--- config.mk ---
export PLATFORM = ihp-sg13g2
export DESIGN_NAME = ws2812_driver_flat
export DESIGN_NICKNAME = d
export VERILOG_FILES = /design/src/rtl/ws2812_pkg.sv /design/src/rtl/ws2812_if.sv /design/src/rtl/ws2812_bit_timer.sv /design/src/rtl/ws2812_driver.sv /design/src/flat_wrapper.sv
export SDC_FILE = /design/constraint.sdc
export NUM_CORES = 1
export LEC_CHECK = 0
export BUFFER_PORTS_ARGS = -buffer_cell sg13g2_buf_2
export CAP_MARGIN = 20
export CELL_PAD_IN_SITES_DETAIL_PLACEMENT = 0
export CELL_PAD_IN_SITES_GLOBAL_PLACEMENT = 2
export CORE_MARGIN = 17
export CORE_UTILIZATION = 38
export DETAILED_ROUTE_END_ITERATION = 12
export PLACE_DENSITY = 0.81
export SYNTH_ARGS = -nofsm -noshare
export SYNTH_HDL_FRONTEND = slang
export SYNTH_SLANG_ARGS = --single-unit
export TNS_END_PERCENT = 100
--- constraint.sdc ---
create_clock -name clk -period 1.6 [get_ports clk]
set_input_delay 0.32 -clock clk [delete_from_list [all_inputs] [get_ports clk]]
set_output_delay 0.32 -clock clk [all_outputs]
set_load 0.005 [all_outputs]
--- src/rtl/ws2812_pkg.sv ---
// ws2812_pkg: shared types and constants for the WS2812 one-wire LED driver.
//   - ws2812_state_e : frame sequencer states (IDLE, SEND, LATCH)
//   - DEF_*          : default timing in clk cycles (10 MHz clock)
//   - frame_bits()   : bits per colour frame (three channels)
//   - max_int()      : larger of two integers, used to size the shared counter
package ws2812_pkg;

    typedef enum logic [1:0] {
        IDLE  = 2'd0,
        SEND  = 2'd1,
        LATCH = 2'd2
    } ws2812_state_e;

    localparam int DEF_WIDTH        = 8;
    localparam int DEF_BIT_CYCLES   = 12;
    localparam int DEF_T0H_CYCLES   = 4;
    localparam int DEF_T1H_CYCLES   = 8;
    localparam int DEF_RESET_CYCLES = 600;

    function automatic int frame_bits(input int width);
        return 3 * width;
    endfunction

    function automatic int max_int(input int a, input int b);
        return (a > b) ? a : b;
    endfunction

endpackage

--- src/rtl/ws2812_if.sv ---
// ws2812_if: colour/handshake bundle between the RGB mixer side and the
// WS2812 driver.
//   red/green/blue : channel levels, sampled when a frame is accepted
//   start          : level-sensitive frame request
//   data_out       : serial NRZ line to the LED
//   busy           : frame or latch gap in progress
//   done           : one-cycle pulse at the end of the latch gap
// Modports: master (colour source), slave (driver).
interface ws2812_if
    import ws2812_pkg::*;
#(
    parameter int WIDTH = DEF_WIDTH
);

    logic [WIDTH-1:0] red;
    logic [WIDTH-1:0] green;
    logic [WIDTH-1:0] blue;
    logic             start;
    logic             data_out;
    logic             busy;
    logic             done;

    modport master (
        output red, green, blue, start,
        input  data_out, busy, done
    );

    modport slave (
        input  red, green, blue, start,
        output data_out, busy, done
    );

endinterface

--- src/rtl/ws2812_bit_timer.sv ---
// ws2812_bit_timer: shared cycle counter for the bit period and the latch gap.
//   clk, rst_n  : clock, asynchronous active-low reset
//   run         : count this cycle
//   restart     : force the count back to zero (frame start)
//   term        : terminal count; the counter wraps to zero after it
//   hi_cycles   : high time of the bit that will be current next cycle
//   wrap        : combinational strobe, counter is at term while running
//   hi_next     : next-cycle count is below hi_cycles (feeds the
//                 registered serial output so it lines up with the count)
module ws2812_bit_timer
    import ws2812_pkg::*;
#(
    parameter int CW = $clog2(max_int(DEF_BIT_CYCLES, DEF_RESET_CYCLES))
) (
    input  logic          clk,
    input  logic          rst_n,
    input  logic          run,
    input  logic          restart,
    input  logic [CW-1:0] term,
    input  logic [CW-1:0] hi_cycles,
    output logic          wrap,
    output logic          hi_next
);

    logic [CW-1:0] cyc_q;
    logic [CW-1:0] cyc_d;

    assign wrap = run && (cyc_q == term);

    always_comb begin
        cyc_d = cyc_q;
        if (restart) begin
            cyc_d = '0;
        end else if (run) begin
            cyc_d = wrap ? '0 : cyc_q + CW'(1);
        end
    end

    assign hi_next = (cyc_d < hi_cycles);

    always_ff @(posedge clk or negedge rst_n) begin
        if (!rst_n) begin
            cyc_q <= '0;
        end else begin
            cyc_q <= cyc_d;
        end
    end

endmodule

--- src/rtl/ws2812_driver.sv ---
// ws2812_driver: serialises one {green, red, blue} colour frame, MSB first,
// onto a WS2812-style one-wire NRZ line, then holds the line low for the
// latch gap.
//   clk   : system clock
//   reset : asynchronous active-low reset (truncates a frame, no done pulse)
//   bus   : ws2812_if.slave (colour levels, start, data_out, busy, done)
// Optional build macro WS2812_AUTO_REFRESH_EN: after each latch gap the
// colours are re-sampled and the next frame starts without a start request.
//
// state | meaning
// IDLE  | line low, waiting for start
// SEND  | shifting frame bits out, one bit per BIT_CYCLES
// LATCH | line low for RESET_CYCLES so the LED latches the colour
module ws2812_driver
    import ws2812_pkg::*;
#(
    parameter int WIDTH        = DEF_WIDTH,
    parameter int BIT_CYCLES   = DEF_BIT_CYCLES,
    parameter int T0H_CYCLES   = DEF_T0H_CYCLES,
    parameter int T1H_CYCLES   = DEF_T1H_CYCLES,
    parameter int RESET_CYCLES = DEF_RESET_CYCLES
) (
    input  logic     clk,
    input  logic     reset,
    ws2812_if.slave  bus
);

    localparam int FRAME = frame_bits(WIDTH);
    localparam int CW    = $clog2(max_int(BIT_CYCLES, RESET_CYCLES));
    localparam int BW    = $clog2(FRAME);

    localparam logic [CW-1:0] BIT_TERM   = CW'(BIT_CYCLES - 1);
    localparam logic [CW-1:0] RESET_TERM = CW'(RESET_CYCLES - 1);
    localparam logic [CW-1:0] T0H_C      = CW'(T0H_CYCLES);
    localparam logic [CW-1:0] T1H_C      = CW'(T1H_CYCLES);
    localparam logic [BW-1:0] LAST_BIT   = BW'(FRAME - 1);

    if (!((T0H_CYCLES > 0) && (T0H_CYCLES < T1H_CYCLES) &&
          (T1H_CYCLES < BIT_CYCLES) && (RESET_CYCLES > 0))) begin : g_bad_timing
        $fatal(1, "ws2812_driver: need 0 < T0H_CYCLES < T1H_CYCLES < BIT_CYCLES and RESET_CYCLES > 0");
    end

    ws2812_state_e    state_q, state_d;
    logic [FRAME-1:0] shift_q, shift_d;
    logic [BW-1:0]    bit_idx_q, bit_idx_d;
    logic             data_out_q, data_out_d;
    logic             busy_q, busy_d;
    logic             done_q, done_d;

    logic             t_run;
    logic             t_restart;
    logic [CW-1:0]    t_term;
    logic [CW-1:0]    t_hi;
    logic             t_wrap;
    logic             t_hi_next;
    logic [FRAME-1:0] frame_load;

    assign frame_load = {bus.green, bus.red, bus.blue};

    // Timer controls depend only on the current state so the wrap strobe
    // never loops back through the next-state logic.
    assign t_run     = (state_q == SEND) || (state_q == LATCH);
    assign t_restart = (state_q == IDLE) && bus.start;
    assign t_term    = (state_q == LATCH) ? RESET_TERM : BIT_TERM;
    // High time is chosen from the bit that will be current after this edge.
    assign t_hi      = shift_d[FRAME-1] ? T1H_C : T0H_C;

    ws2812_bit_timer #(
        .CW (CW)
    ) u_bit_timer (
        .clk       (clk),
        .rst_n     (reset),
        .run       (t_run),
        .restart   (t_restart),
        .term      (t_term),
        .hi_cycles (t_hi),
        .wrap      (t_wrap),
        .hi_next   (t_hi_next)
    );

    always_comb begin
        state_d   = state_q;
        shift_d   = shift_q;
        bit_idx_d = bit_idx_q;
        busy_d    = busy_q;
        done_d    = 1'b0;

        case (state_q)
            IDLE: begin
                if (bus.start) begin
                    state_d   = SEND;
                    shift_d   = frame_load;
                    bit_idx_d = '0;
                    busy_d    = 1'b1;
                end
            end

            SEND: begin
                if (t_wrap) begin
                    shift_d   = {shift_q[FRAME-2:0], 1'b0};
                    bit_idx_d = bit_idx_q + BW'(1);
                    if (bit_idx_q == LAST_BIT) begin
                        state_d   = LATCH;
                        bit_idx_d = '0;
                    end
                end
            end

            LATCH: begin
                if (t_wrap) begin
                    done_d = 1'b1;
`ifdef WS2812_AUTO_REFRESH_EN
                    state_d   = SEND;
                    shift_d   = frame_load;
                    bit_idx_d = '0;
                    busy_d    = 1'b1;
`else
                    state_d   = IDLE;
                    busy_d    = 1'b0;
`endif
                end
            end

            default: begin
                state_d   = IDLE;
                shift_d   = '0;
                bit_idx_d = '0;
                busy_d    = 1'b0;
            end
        endcase
    end

    // The line is only ever high while sending, during the high part of a bit.
    always_comb begin
        data_out_d = 1'b0;
        if (state_d == SEND) begin
            data_out_d = t_hi_next;
        end
    end

    always_ff @(posedge clk or negedge reset) begin
        if (!reset) begin
            state_q    <= IDLE;
            shift_q    <= '0;
            bit_idx_q  <= '0;
            data_out_q <= 1'b0;
            busy_q     <= 1'b0;
            done_q     <= 1'b0;
        end else begin
            state_q    <= state_d;
            shift_q    <= shift_d;
            bit_idx_q  <= bit_idx_d;
            data_out_q <= data_out_d;
            busy_q     <= busy_d;
            done_q     <= done_d;
        end
    end

    assign bus.data_out = data_out_q;
    assign bus.busy     = busy_q;
    assign bus.done     = done_q;

endmodule

--- src/flat_wrapper.sv ---
// flat-port wrapper written by rule: the top's interface ports become plain ports
module ws2812_driver_flat import ws2812_pkg::*;
#(
    parameter int WIDTH        = DEF_WIDTH,
    parameter int BIT_CYCLES   = DEF_BIT_CYCLES,
    parameter int T0H_CYCLES   = DEF_T0H_CYCLES,
    parameter int T1H_CYCLES   = DEF_T1H_CYCLES,
    parameter int RESET_CYCLES = DEF_RESET_CYCLES
)
  (clk, reset, bus_red, bus_green, bus_blue, bus_start, bus_data_out, bus_busy, bus_done);
  ws2812_if #(.WIDTH(WIDTH)) bus_i ();
  input  logic clk;
  input  logic reset;
  input wire logic [$bits(bus_i.red)-1:0] bus_red;
  input wire logic [$bits(bus_i.green)-1:0] bus_green;
  input wire logic [$bits(bus_i.blue)-1:0] bus_blue;
  input wire logic [$bits(bus_i.start)-1:0] bus_start;
  output wire logic [$bits(bus_i.data_out)-1:0] bus_data_out;
  output wire logic [$bits(bus_i.busy)-1:0] bus_busy;
  output wire logic [$bits(bus_i.done)-1:0] bus_done;
  assign bus_i.red = bus_red;
  assign bus_i.green = bus_green;
  assign bus_i.blue = bus_blue;
  assign bus_i.start = bus_start;
  assign bus_data_out = bus_i.data_out;
  assign bus_busy = bus_i.busy;
  assign bus_done = bus_i.done;
  ws2812_driver #(.WIDTH(WIDTH), .BIT_CYCLES(BIT_CYCLES), .T0H_CYCLES(T0H_CYCLES), .T1H_CYCLES(T1H_CYCLES), .RESET_CYCLES(RESET_CYCLES)) u_core (.clk(clk), .reset(reset), .bus(bus_i));
endmodule
* Yosys cells after proc, flatten, opt, wreduce, memory -nomap -nowiden
Index checks and enable logic that the tools add are counted.
** Cells by class
- Magnitude comparators :: 1
- Add/sub/neg operators :: 2
- Equal/unequal tests :: 8
- Mux-type cells :: 23
- Reduce and logical (&&, ||, !) cells :: 6
- Bitwise operators :: 2
** Operators with widths (count)
- 24-bit case mux with 3 select lines :: 1
- 24-bit two-way mux :: 2
- 10-bit two-way mux :: 4
- 5-bit two-way mux :: 3
- 5-bit case mux with 3 select lines :: 1
- 10-bit by 1-bit adder with 10-bit output (second input constant) :: 1
- 10-bit == test :: 1
- 10-bit less-than comparator :: 1
- 2-bit two-way mux :: 4
- 2-bit inequality test (second input constant) :: 3
- 2-bit case mux with 3 select lines :: 1
- 3-bit AND reduction :: 2
- 5-bit by 1-bit adder with 5-bit output (second input constant) :: 1
- 5-bit == test (second input constant) :: 1
- 1-bit two-way mux :: 5
- 2-bit by 1-bit == test with 1-bit output (second input constant) :: 2
- 4-bit two-way mux :: 1
- 1-bit case mux with 3 select lines :: 1
- 2-bit == test (second input constant) :: 1
- 1-bit logical AND :: 2
- 2-bit zero test :: 1
- 1-bit inverter :: 2
- 1-bit logical OR :: 1
** Storage, ports and cells
- Logic and storage cells :: 50
- Input bits :: 27
- Register bits after elaboration :: 44
- Output and inout port bits :: 3

* Depth between registers and ports, before layout
Gate-level depths: netlist of run 1.
- Word-level depth :: 9
- Mapped depth :: 8
- Mapped depth without buffers :: 6

* By module
A second synthesis of run 1 with hierarchy kept.
** Unflattened totals
- Cell total of the unflattened synthesis :: 305
- Area, all modules :: 4866.9 µm²
** By module, submodules not included
- ws2812_driver :: cells each 158, sequential area each 1665.6 µm², area each 2864.0 µm², times used 1
- ws2812_bit_timer :: cells each 147, sequential area each 489.9 µm², area each 2002.9 µm², times used 1

* Least setup slack after synthesis of run 1
No wires, ideal clock.
- Kind :: in2reg
- From :: in bus_start
- To :: reg u_core.shift_q[10]
- Stages on the path :: 6
- Library setup time :: 0.118 ns
- Path buffers :: 2
- Arrival time :: 1.097 ns
- Data required time :: 1.482 ns
- Path slack :: 0.385 ns
- Cells stage by stage :: nor2b_1 nor2b_1 buf_1 buf_1 a22oi_1 nand2_1
** On the way
- Word-level cells in the longest chain between the ends :: 2
** RTL lines
- start, declared :: RTL line flat_wrapper.sv:17 : input wire logic [$bits(bus_i.start)-1:0] bus_start;
- 2-bit inequality test (no source line)
- 3-bit AND reduction (no source line)
- end signal, assigned :: RTL line ws2812_driver.sv:151 : shift_q <= shift_d;
- end, declared :: RTL line ws2812_driver.sv:44 : logic [FRAME-1:0] shift_q, shift_d;
Every way passes these cells.
A chain may end at the register's enable or synchronous reset.

* Worst setup path after layout of run 1
- From :: reg u_core.state_q[1]
- To :: reg u_core.shift_q[8]
** On the way
- Word-level cells in the longest chain between the ends :: 6
- Elaborated cells on any way between the ends :: 12
- Classes of those cells :: 5 x eq/ne; 2 x mux; 1 x bitwise; 4 x reduce/logical
** RTL lines
- start, declared :: RTL line ws2812_driver.sv:43 : ws2812_state_e state_q, state_d;
- start signal, assigned :: RTL line ws2812_driver.sv:150 : state_q <= state_d;
- 2-bit == test :: RTL line ws2812_driver.sv:62, ws2812_driver.sv:64, ws2812_driver.sv:88
- 10-bit two-way mux :: RTL line ws2812_driver.sv:64 : assign t_term = (state_q == LATCH) ? RESET_TERM : BIT_TERM;
- 10-bit == test :: RTL line ws2812_bit_timer.sv:28 : assign wrap = run && (cyc_q == term);
- 1-bit logical AND :: RTL line ws2812_bit_timer.sv:28
- 2-bit inequality test (no source line)
- 3-bit AND reduction (no source line)
Several ways; a longest one is shown, not always the timed one.

==> results of run 1 <==
## layer usage
| layer | vias to the layer above | global-route usage (%) |
|---|---|---|
| Metal5 | - | 0 |
| Metal4 | 0 | 0 |
| Metal3 | 8 | 9.73 |
| Metal2 | 818 | 13.7 |
| Metal1 | 959 | - |
## power by group
group / internal, mW / switching [mW]
Clock: 0.214 / 0.249
Combinational: 0.264 / 0.309
Sequential: 2.03 / 0.192
Total: 2.51 / 0.750
## state kept, by name, indices dropped and copies added, names as in the netlist
signal                    flops
u_core.bus.data_out           1
u_core.bus.busy               1
u_core.bus.done               1
u_core.bit_idx_q              5
u_core.u_bit_timer.cyc_q     10
u_core.state_q                2
u_core.shift_q               24
## cells by family after synthesis
kind of cell	after synthesis	synth area share, %
compound gates	52	13.4
xor+xnor	10	3.63
buf+inv	19	4.68
flops	44	54.0
mux	2	0.908
simple gates	109	23.4
## cells in the final DEF (no fill, tap or decap), drive strengths merged, types with 6 or more instances in the layout
cell,netlist,final
a22oi,23,23
o21ai,14,14
inv,7,11
buf,12,62
nand3,7,7
dfrbpq,44,44
a21oi,10,10
xor2,6,6
and2,7,7
nor2,10,10
nand2b,7,7
nand2,52,52
## tightest hold or removal path, cell delays in order
cell and delay, ps:
buf_2 60, a22oi_1 70, inv_1 30
## cell type report
class	count	area, µm²
Clock buffer	9	131
Sequential cell	44	2160
Clock inverter	4	21.8
Fill cell	651	5600
Timing Repair Buffer	53	445
Multi-Input combinational cell	173	1650
Inverter	7	38.1
## how the worst min path moves through the flow
stage,startpoint,end,slack (ps),depth (start not counted)
global route,bus_blue[0],u_core.shift_q[0],250,3
CTS,bus_blue[0],u_core.shift_q[0],270,3
floorplan,u_core.shift_q[22],u_core.shift_q[22],260,2
finish,bus_blue[0],u_core.shift_q[0],280,3
detailed placement,u_core.shift_q[19],u_core.shift_q[19],270,2
global placement,u_core.shift_q[19],u_core.shift_q[19],270,2
## Yosys cell counts
library cell  count
nand2_1          51
dfrbpq_1         44
a22oi_1          23
o21ai_1          14
a21oi_1          10
nor2_1           10
and2_1            7
inv_1             7
nand2b_1          7
nand3_1           7
xor2_1            6
buf_1             5
nand4_1           5
nor2b_1           5
nor3_1            5
or2_1             4
xnor2_1           4
a21o_1            3
buf_2             3
buf_8             3
a221oi_1          2
and4_1            2
mux2_1            2
nor4_2            2
buf_4             1
nand2_2           1
nand3b_1          1
nor4_1            1
or4_1             1
## metrics by stage
stage / instance area, µm² / total power [mW]
CTS: 4440 / 3.28
global placement: 4290 / 2.81
detailed placement: 4290 / 2.82
global route: 4440 / 3.45
finish: 4440 / 3.26
floorplan: 4000 / 2.63
==> results.cfg, run 1 <==
[outcome]
status = finished clean

[clocking]
cts_sinks = 44
numCtsBuffers = 9
cts_setup_buffers = 0
root_buffer = buf_4
cts_max_level = 3
clkLatencyLatePin_ps = 230
ctsResizeCount = 0
cts_buffer_depth = 2
hold_buffers = 0
path_clk_slew_ps = 50
cts_tree = done

[critical_path]
critical_path_class = register to register
worstPathMaxFanout = 8
timing.rr.start = u_core.state_q[1]
endpoint = u_core.shift_q[8]
slowest_stage = nor2b_1
cp-start-kind = register
worstSetupPathDepth = 7
worst-path-buf-inv = 3
crit_family = buffers and inverters
critPathCaptureType = register
cpPeakStageDelay_ps = 270
r2r-end = u_core.shift_q[8]
startpoint = u_core.state_q[1]
path_cells = buf_1, nor2b_1, nor2b_1, buf_2, buf_1, a22oi_1, nand2_1
arrival_ps = 1550
reg2reg_slack_ps = 160
crit_required_ps = 1710
r2r_cells = 7

[timing]
drv_slew = 0
drv_fanout = 0
timing.final.crit_share_pct = 89.8
min_period_ps = 1440
rsz0062_at_grt = false
fin_ws_ps = 163
hold_slack_ps = 278
relSlewSlack_pct = 90.0
hold_viol_final = 0
setup_viol = 0
fin_tns_setup_ps = 0
worst_pin_slew_ps = 252
finClkSkew_ps = 7.91
fmax_mhz = 696

[route]
drc = 0
first_iter_violations = 67
wl_metal2_um = 3660
top_layer_used = Metal4
routed-via-count = 1785
routed_via_density = 6.16
first_pass_iters = 4
antenna_left = 0
wl_per_cell_um = 24.3
route.metal4.wl_um = 33
wl_um = 7040
detailroute.wirelength.metal3_um = 3340

[final_layout]
syn_to_final_growth_pct = 11.2
stdcell_count = 290
fin_util_pct = 44.2
n_antenna_cell = 0
drive_gt1_share_pct = 15.5
finish.net_count = 315

[pwr]
ir_worst_vdd_mv = 5.54
powerDensity_nw_per_um2 = 734
p_leak_nw = 362

[place]
dpl.cell_count = 277
io_buffer_count = 29
hpwl_um = 5340
gp_congestion = 0.490
dp_slack_ps = 156

[grt]
overflow = 0
grt_pass1_vias = 1949
grt_usage_pct = 5.76
grt_pass1_wl_um = 11800
grt_max_degree = 9
antenna_found_initial = 0

[flow_run]
max_cap_viol_count = 0

[floorplan]
io-pin-count = 30
fp.dieW_um = 137
initial_core_util_pct = 39.8
nWellTaps = 0
die_area_um2 = 18600
die_height_um = 137
rows = 26
fp.coreArea_um2 = 10000

[yosys]
synth_area_um2 = 4000
synth.largest_area_cell = dfrbpq_1
yosys.area.top_type_share_pct = 54.0
synth_cells = 236
synth_nets = 263
synth-seq-cells = 44
synth.area.top_cells = dfrbpq_1 (54%), nand2_1 (9.3%), a22oi_1 (6.2%), o21ai_1 (3.2%), a21oi_1 (2.3%)
ys_types = 29
ys_warn_count = 1
avgSynthCellArea_um2 = 16.9
ys_seq_area_share_pct = 54.0

[worst_hold_path]
min_path_type = input pin to register
No activity file was read; power rests on OpenSTA's default activity.
==> run 2, diff against run 1 <==
- BUFFER_PORTS_ARGS: -buffer_cell sg13g2_buf_2 -> not set
- CORE_UTILIZATION: 38 -> 41
- DONT_BUFFER_PORTS: not set -> 1
==> results.cfg, run 2 (same netlist as run 1, synthesis figures left out) <==
[place]
io_buffer_count = 0
hpwl_um = 4680
gp_congestion = 0.481

[timing]
fmax_mhz = 693
relSlewSlack_pct = 86.9
finClkSkew_ps = 7.28
worst_pin_slew_ps = 328
drv_fanout = 0
min_period_ps = 1440
hold_viol_final = 0
drv_slew = 0
timing.final.crit_share_pct = 90.2
setup_viol = 0
fin_tns_setup_ps = 0
rsz0062_at_grt = false

[floorplan]
initial_core_util_pct = 43.0
nWellTaps = 0
fp.coreArea_um2 = 9300
io-pin-count = 30
die_area_um2 = 17600
die_height_um = 133
rows = 25
fp.dieW_um = 133

[final_layout]
top_register = u_core.shift_q
largest_reg_flops = 24
drive_gt1_share_pct = 5.93
final_common_cell = nand2_1
syn_to_final_growth_pct = 3.27
n_antenna_cell = 0
finish.net_count = 278
final_cell_mix = nand2_1 (51), dfrbpq_1 (44), a22oi_1 (23), o21ai_1 (14), buf_1 (13)
seqCellArea_um2 = 2160
multi_input_area_um2 = 1650
fillCellCount = 583
largestRegisters = u_core.shift_q x24, u_core.u_bit_timer.cyc_q x10, u_core.bit_idx_q x5

[critical_path]
cp-start-kind = register
slowest_stage = nor4_2
reg2reg_slack_ps = 160
path_cells = nand2_2, nor4_2, and2_1, and2_1, buf_1, a22oi_1, nand2_1
cpMostUsedCell = and2_1
arrival_ps = 1560
worstPathMaxFanout = 8
crit_required_ps = 1710
worst-path-buf-inv = 1
crit_family = simple AND/OR/NAND/NOR gates
cpPeakStageDelay_ps = 270
critical_path_class = register to register
critPathCaptureType = register

[clocking]
ctsResizeCount = 0
hold_buffers = 0
clkLatencyLatePin_ps = 230
cts_setup_buffers = 0
cts_buffer_depth = 2
cts_tree = done
numCtsBuffers = 9
path_clk_slew_ps = 50
root_buffer = buf_4
cts_max_level = 3
cts_sinks = 44

[grt]
metal2_usage_pct = 13.7
gr-usage-metal3_pct = 9.20
grt_pass1_vias = 1746
use_metal4_pct = 0
grt_usage_pct = 5.60
top_usage_layer = Metal2
antenna_found_initial = 0
overflow = 0
grt_max_degree = 45
grt_pass1_wl_um = 11000

[route]
first_iter_violations = 133
wl_um = 6700
wl_per_cell_um = 26.5
first_pass_iters = 4
routed_via_density = 6.69
routed-via-count = 1693
drc = 0
antenna_left = 0

[pwr]
p_leak_nw = 335
finalPower_mw = 3.22
powerDensity_nw_per_um2 = 781
ir_worst_vdd_mv = 6.47

[outcome]
status = finished clean

[worst_hold_path]
min_path_type = input pin to asynchronous set/reset pin

[flow_run]
max_cap_viol_count = 0
## run 2: layer usage
metal   wire [µm]  vias to the layer above
Metal3       3130                       15
Metal2       3510                      793
Metal5          0                        -
Metal4         61                        0
Metal1          -                      885
## run 2: metrics by stage
| step | cells | setup slack (ps) | util (%) | cell area, µm² | hold slack, ps |
|---|---|---|---|---|---|
| 2_1_floorplan | 236 | 385 | - | 4000 | 261 |
| 3_3_place_gp | 240 | 175 | 42.7 | 3970 | 273 |
| 3_5_place_dp | 240 | 146 | 42.7 | 3970 | 275 |
| 4_1_cts | 253 | 121 | 44.4 | 4130 | 191 |
| 5_1_grt | 253 | 13.4 | 44.4 | 4130 | 161 |
| 6_report | 253 | 157 | 44.4 | 4130 | 188 |
## run 2: path summary, 6_finish.rpt
check,start,endpoint,cells after the start
setup reg to reg,u_core.u_bit_timer.cyc_q[0],u_core.shift_q[1],7
max in group asynchronous,reset,u_core.u_bit_timer.cyc_q[9],0
hold / removal,reset,u_core.shift_q[8],0
min in group clk,bus_blue[0],u_core.shift_q[0],2
setup / recovery,u_core.u_bit_timer.cyc_q[0],u_core.shift_q[1],7
hold reg to reg,u_core.shift_q[17],u_core.shift_q[17],2
## run 2: power by group
group          internal [mW]  total, mW  switching, mW
Clock                  0.215      0.475          0.260
Sequential              2.03       2.22          0.189
Combinational          0.242      0.527          0.285
## run 2: cell type report
type,instances,share of cell area (%)
Inverter,7,0.923
Multi-Input combinational cell,173,40.1
Sequential cell,44,52.2
Timing Repair Buffer,16,3.08
Clock inverter,4,0.528
Clock buffer,9,3.17
==> run 3, diff against run 2 <==
- ABC_AREA: not set -> 1
- CORE_UTILIZATION: 41 -> 43
- MAX_ROUTING_LAYER: not set -> Metal4
- PLACE_DENSITY: 0.81 -> 0.88
- clock period: 1.6 -> 1.7 ns (I/O delays scaled with it)
==> results.cfg, run 3 <==
[outcome]
status = finished clean

[pwr]
ir_worst_vdd_mv = 7.68
power_frac_seq_pct = 68.8
p_leak_nw = 313
net-switching-power_mw = 0.650
swShare_pct = 21.7
p_int_mw = 2.35
powerDensity_nw_per_um2 = 700
clock_power_share_pct = 14.5
p_comb_share_pct = 16.7

[route]
first_pass_iters = 4
antenna_left = 0
routed_via_density = 6.08
wl_um = 7260
first_iter_violations = 103
wl_per_cell_um = 24.2
drc = 0
routed-via-count = 1823

[yosys]
synth.most_common_cell = nand2_1
ys_types = 23
avgSynthCellArea_um2 = 14.7
yosys.area.top_type_share_pct = 53.4
synth_nets = 301
ys_warn_count = 1
synth_area_um2 = 4040
ys_seq_area_share_pct = 53.4
synth_cells = 274
synth-seq-cells = 44
synth.area.top_cells = dfrbpq_1 (53%), nand2_1 (8.6%), a22oi_1 (6.2%), nor2_1 (6.1%), inv_1 (5.5%)
synthTopCellsByCount = nand2_1 (48), dfrbpq_1 (44), inv_1 (41)
synth.largest_area_cell = dfrbpq_1
ys.flop_type = dfrbpq_1

[clocking]
cts_max_level = 3
clkLatencyLatePin_ps = 230
path_clk_slew_ps = 50
cts_sinks = 44
root_buffer = buf_4
numCtsBuffers = 9
hold_buffers = 0
cts_tree = done
cts_buffer_depth = 2

[final_layout]
fillCellCount = 574
largestRegisters = u_core.shift_q x24, u_core.u_bit_timer.cyc_q x10, u_core.bit_idx_q x5
top_register = u_core.shift_q
syn_to_final_growth_pct = 6.11
multi_input_area_um2 = 1590
drive_gt1_share_pct = 6.33
final_common_cell = nand2_1
final_cell_mix = nand2_1 (47), inv_1 (45), dfrbpq_1 (44), nor2_1 (34), nand3_1 (24)
stdcell_count = 300
seqCellArea_um2 = 2160
finish.net_count = 325
n_antenna_cell = 0
largest_reg_flops = 24

[critical_path]
reg2reg_slack_ps = 220
timing.rr.start = u_core.state_q[1]
worst-path-buf-inv = 1
startpoint = u_core.state_q[1]
worstPathMaxFanout = 8
arrival_ps = 1580
r2r-end = u_core.bit_idx_q[2]
path_cells = xnor2_1, nor3_1, nand3_1, nand2_1, nand2_2, buf_1, a21oi_1, o21ai_1
cp-start-kind = register
endpoint = u_core.bit_idx_q[2]
crit_family = simple AND/OR/NAND/NOR gates
critPathCaptureType = register
r2r_cells = 8
critical_path_class = register to register
slowest_stage = dfrbpq_1
cpPeakStageDelay_ps = 250
crit_required_ps = 1810
worstSetupPathDepth = 8

[timing]
finClkSkew_ps = 6.00
setup_viol = 0
rsz0062_at_grt = false
relSlewSlack_pct = 90.3
fmax_mhz = 677
fin_tns_setup_ps = 0
drv_slew = 0
worst_pin_slew_ps = 244
timing.final.crit_share_pct = 86.9
min_period_ps = 1480
hold_viol_final = 0
drv_fanout = 0

[grt]
grt_pass1_wl_um = 11900
grt_max_degree = 45
grt_pass1_vias = 1945
overflow = 0
grt_usage_pct = 8.66
antenna_found_initial = 0

[place]
io_buffer_count = 0
dpl.cell_count = 284
gp_congestion = 0.567
hpwl_um = 5330

[floorplan]
die_area_um2 = 17100
rows = 25
fp.coreArea_um2 = 9120
nWellTaps = 0
initial_core_util_pct = 44.3
fp.dieW_um = 131
io-pin-count = 30
die_height_um = 131

[worst_hold_path]
min_path_type = input pin to asynchronous set/reset pin

[flow_run]
max_cap_viol_count = 0
==> run 3: worst min path at each step <==
stage	cells past startpoint	from	endpoint
after detailed placement	2	u_core.shift_q[4]	u_core.shift_q[4]
after floorplan	2	u_core.shift_q[0]	u_core.shift_q[0]
after CTS	2	bus_blue[0]	u_core.shift_q[0]
final	0	reset	u_core.u_bit_timer.cyc_q[0]
after global routing	0	reset	u_core.u_bit_timer.cyc_q[0]
after global placement	2	u_core.shift_q[10]	u_core.shift_q[10]
==> run 3: layout make-up <==
cell class	count	area share, %
clock inverter	4	0.508
sequential	44	50.3
multi-input combinational	179	37.0
clock buffer	9	3.05
timing repair buffer	23	3.94
inverter	41	5.21
==> run 3: through the flow <==
| stage | cell area, µm² | worst slack (ps) | power, mW | hold slack [ps] | utilization (%) |
|---|---|---|---|---|---|
| 2_1_floorplan | 4040 | 413 | 2.45 | 268 | - |
| 3_3_place_gp | 4110 | 229 | 2.57 | 283 | 45.1 |
| 3_5_place_dp | 4110 | 193 | 2.58 | 284 | 45.1 |
| 4_1_cts | 4260 | 173 | 3.02 | 215 | 46.7 |
| 5_1_grt | 4290 | 8.62 | 3.17 | 201 | 47.0 |
| 6_report | 4290 | 223 | 3.00 | 210 | 47.0 |
==> run 3: kinds of logic after synthesis <==
logic type,Yosys count,synth area share (%)
buffers and inverters,51,7.46
xor gates and xnor gates,3,1.08
DFF,44,53.4
AOI/OAI and AO/OA,48,11.8
and+or+nand+nor,128,26.3
==> run 3: per-layer routing <==
| layer | up-vias | wire, µm | global-route usage [%] |
|---|---|---|---|
| Metal5 | - | 0 | - |
| Metal4 | 0 | 56 | 0 |
| Metal3 | 14 | 3250 | 9.77 |
| Metal2 | 827 | 3950 | 15.8 |
| Metal1 | 982 | - | - |
==> run 3: timing repair <==
item,4_1_cts,5_1_grt
gates resized for setup,0,1
endpoints found under the setup margin,0,3
setup buffers,0,3
==> run 3: power by group through the flow <==
stage               clock [mW]  sequential, mW  combinational (mW)
floorplan                    0            2.05               0.404
global placement             0            2.08               0.497
detailed placement           0            2.08               0.499
CTS                      0.448            2.06               0.502
global route             0.494            2.09               0.588
finish                   0.436            2.06               0.501
==> run 3: worst reg2reg max path, stage delays in order, from the launching register on <==
cell	delay (ps)
dfrbpq_1	250
xnor2_1	200
nor3_1	160
nand3_1	130
nand2_1	100
nand2_2	140
buf_1	160
a21oi_1	130
o21ai_1	90
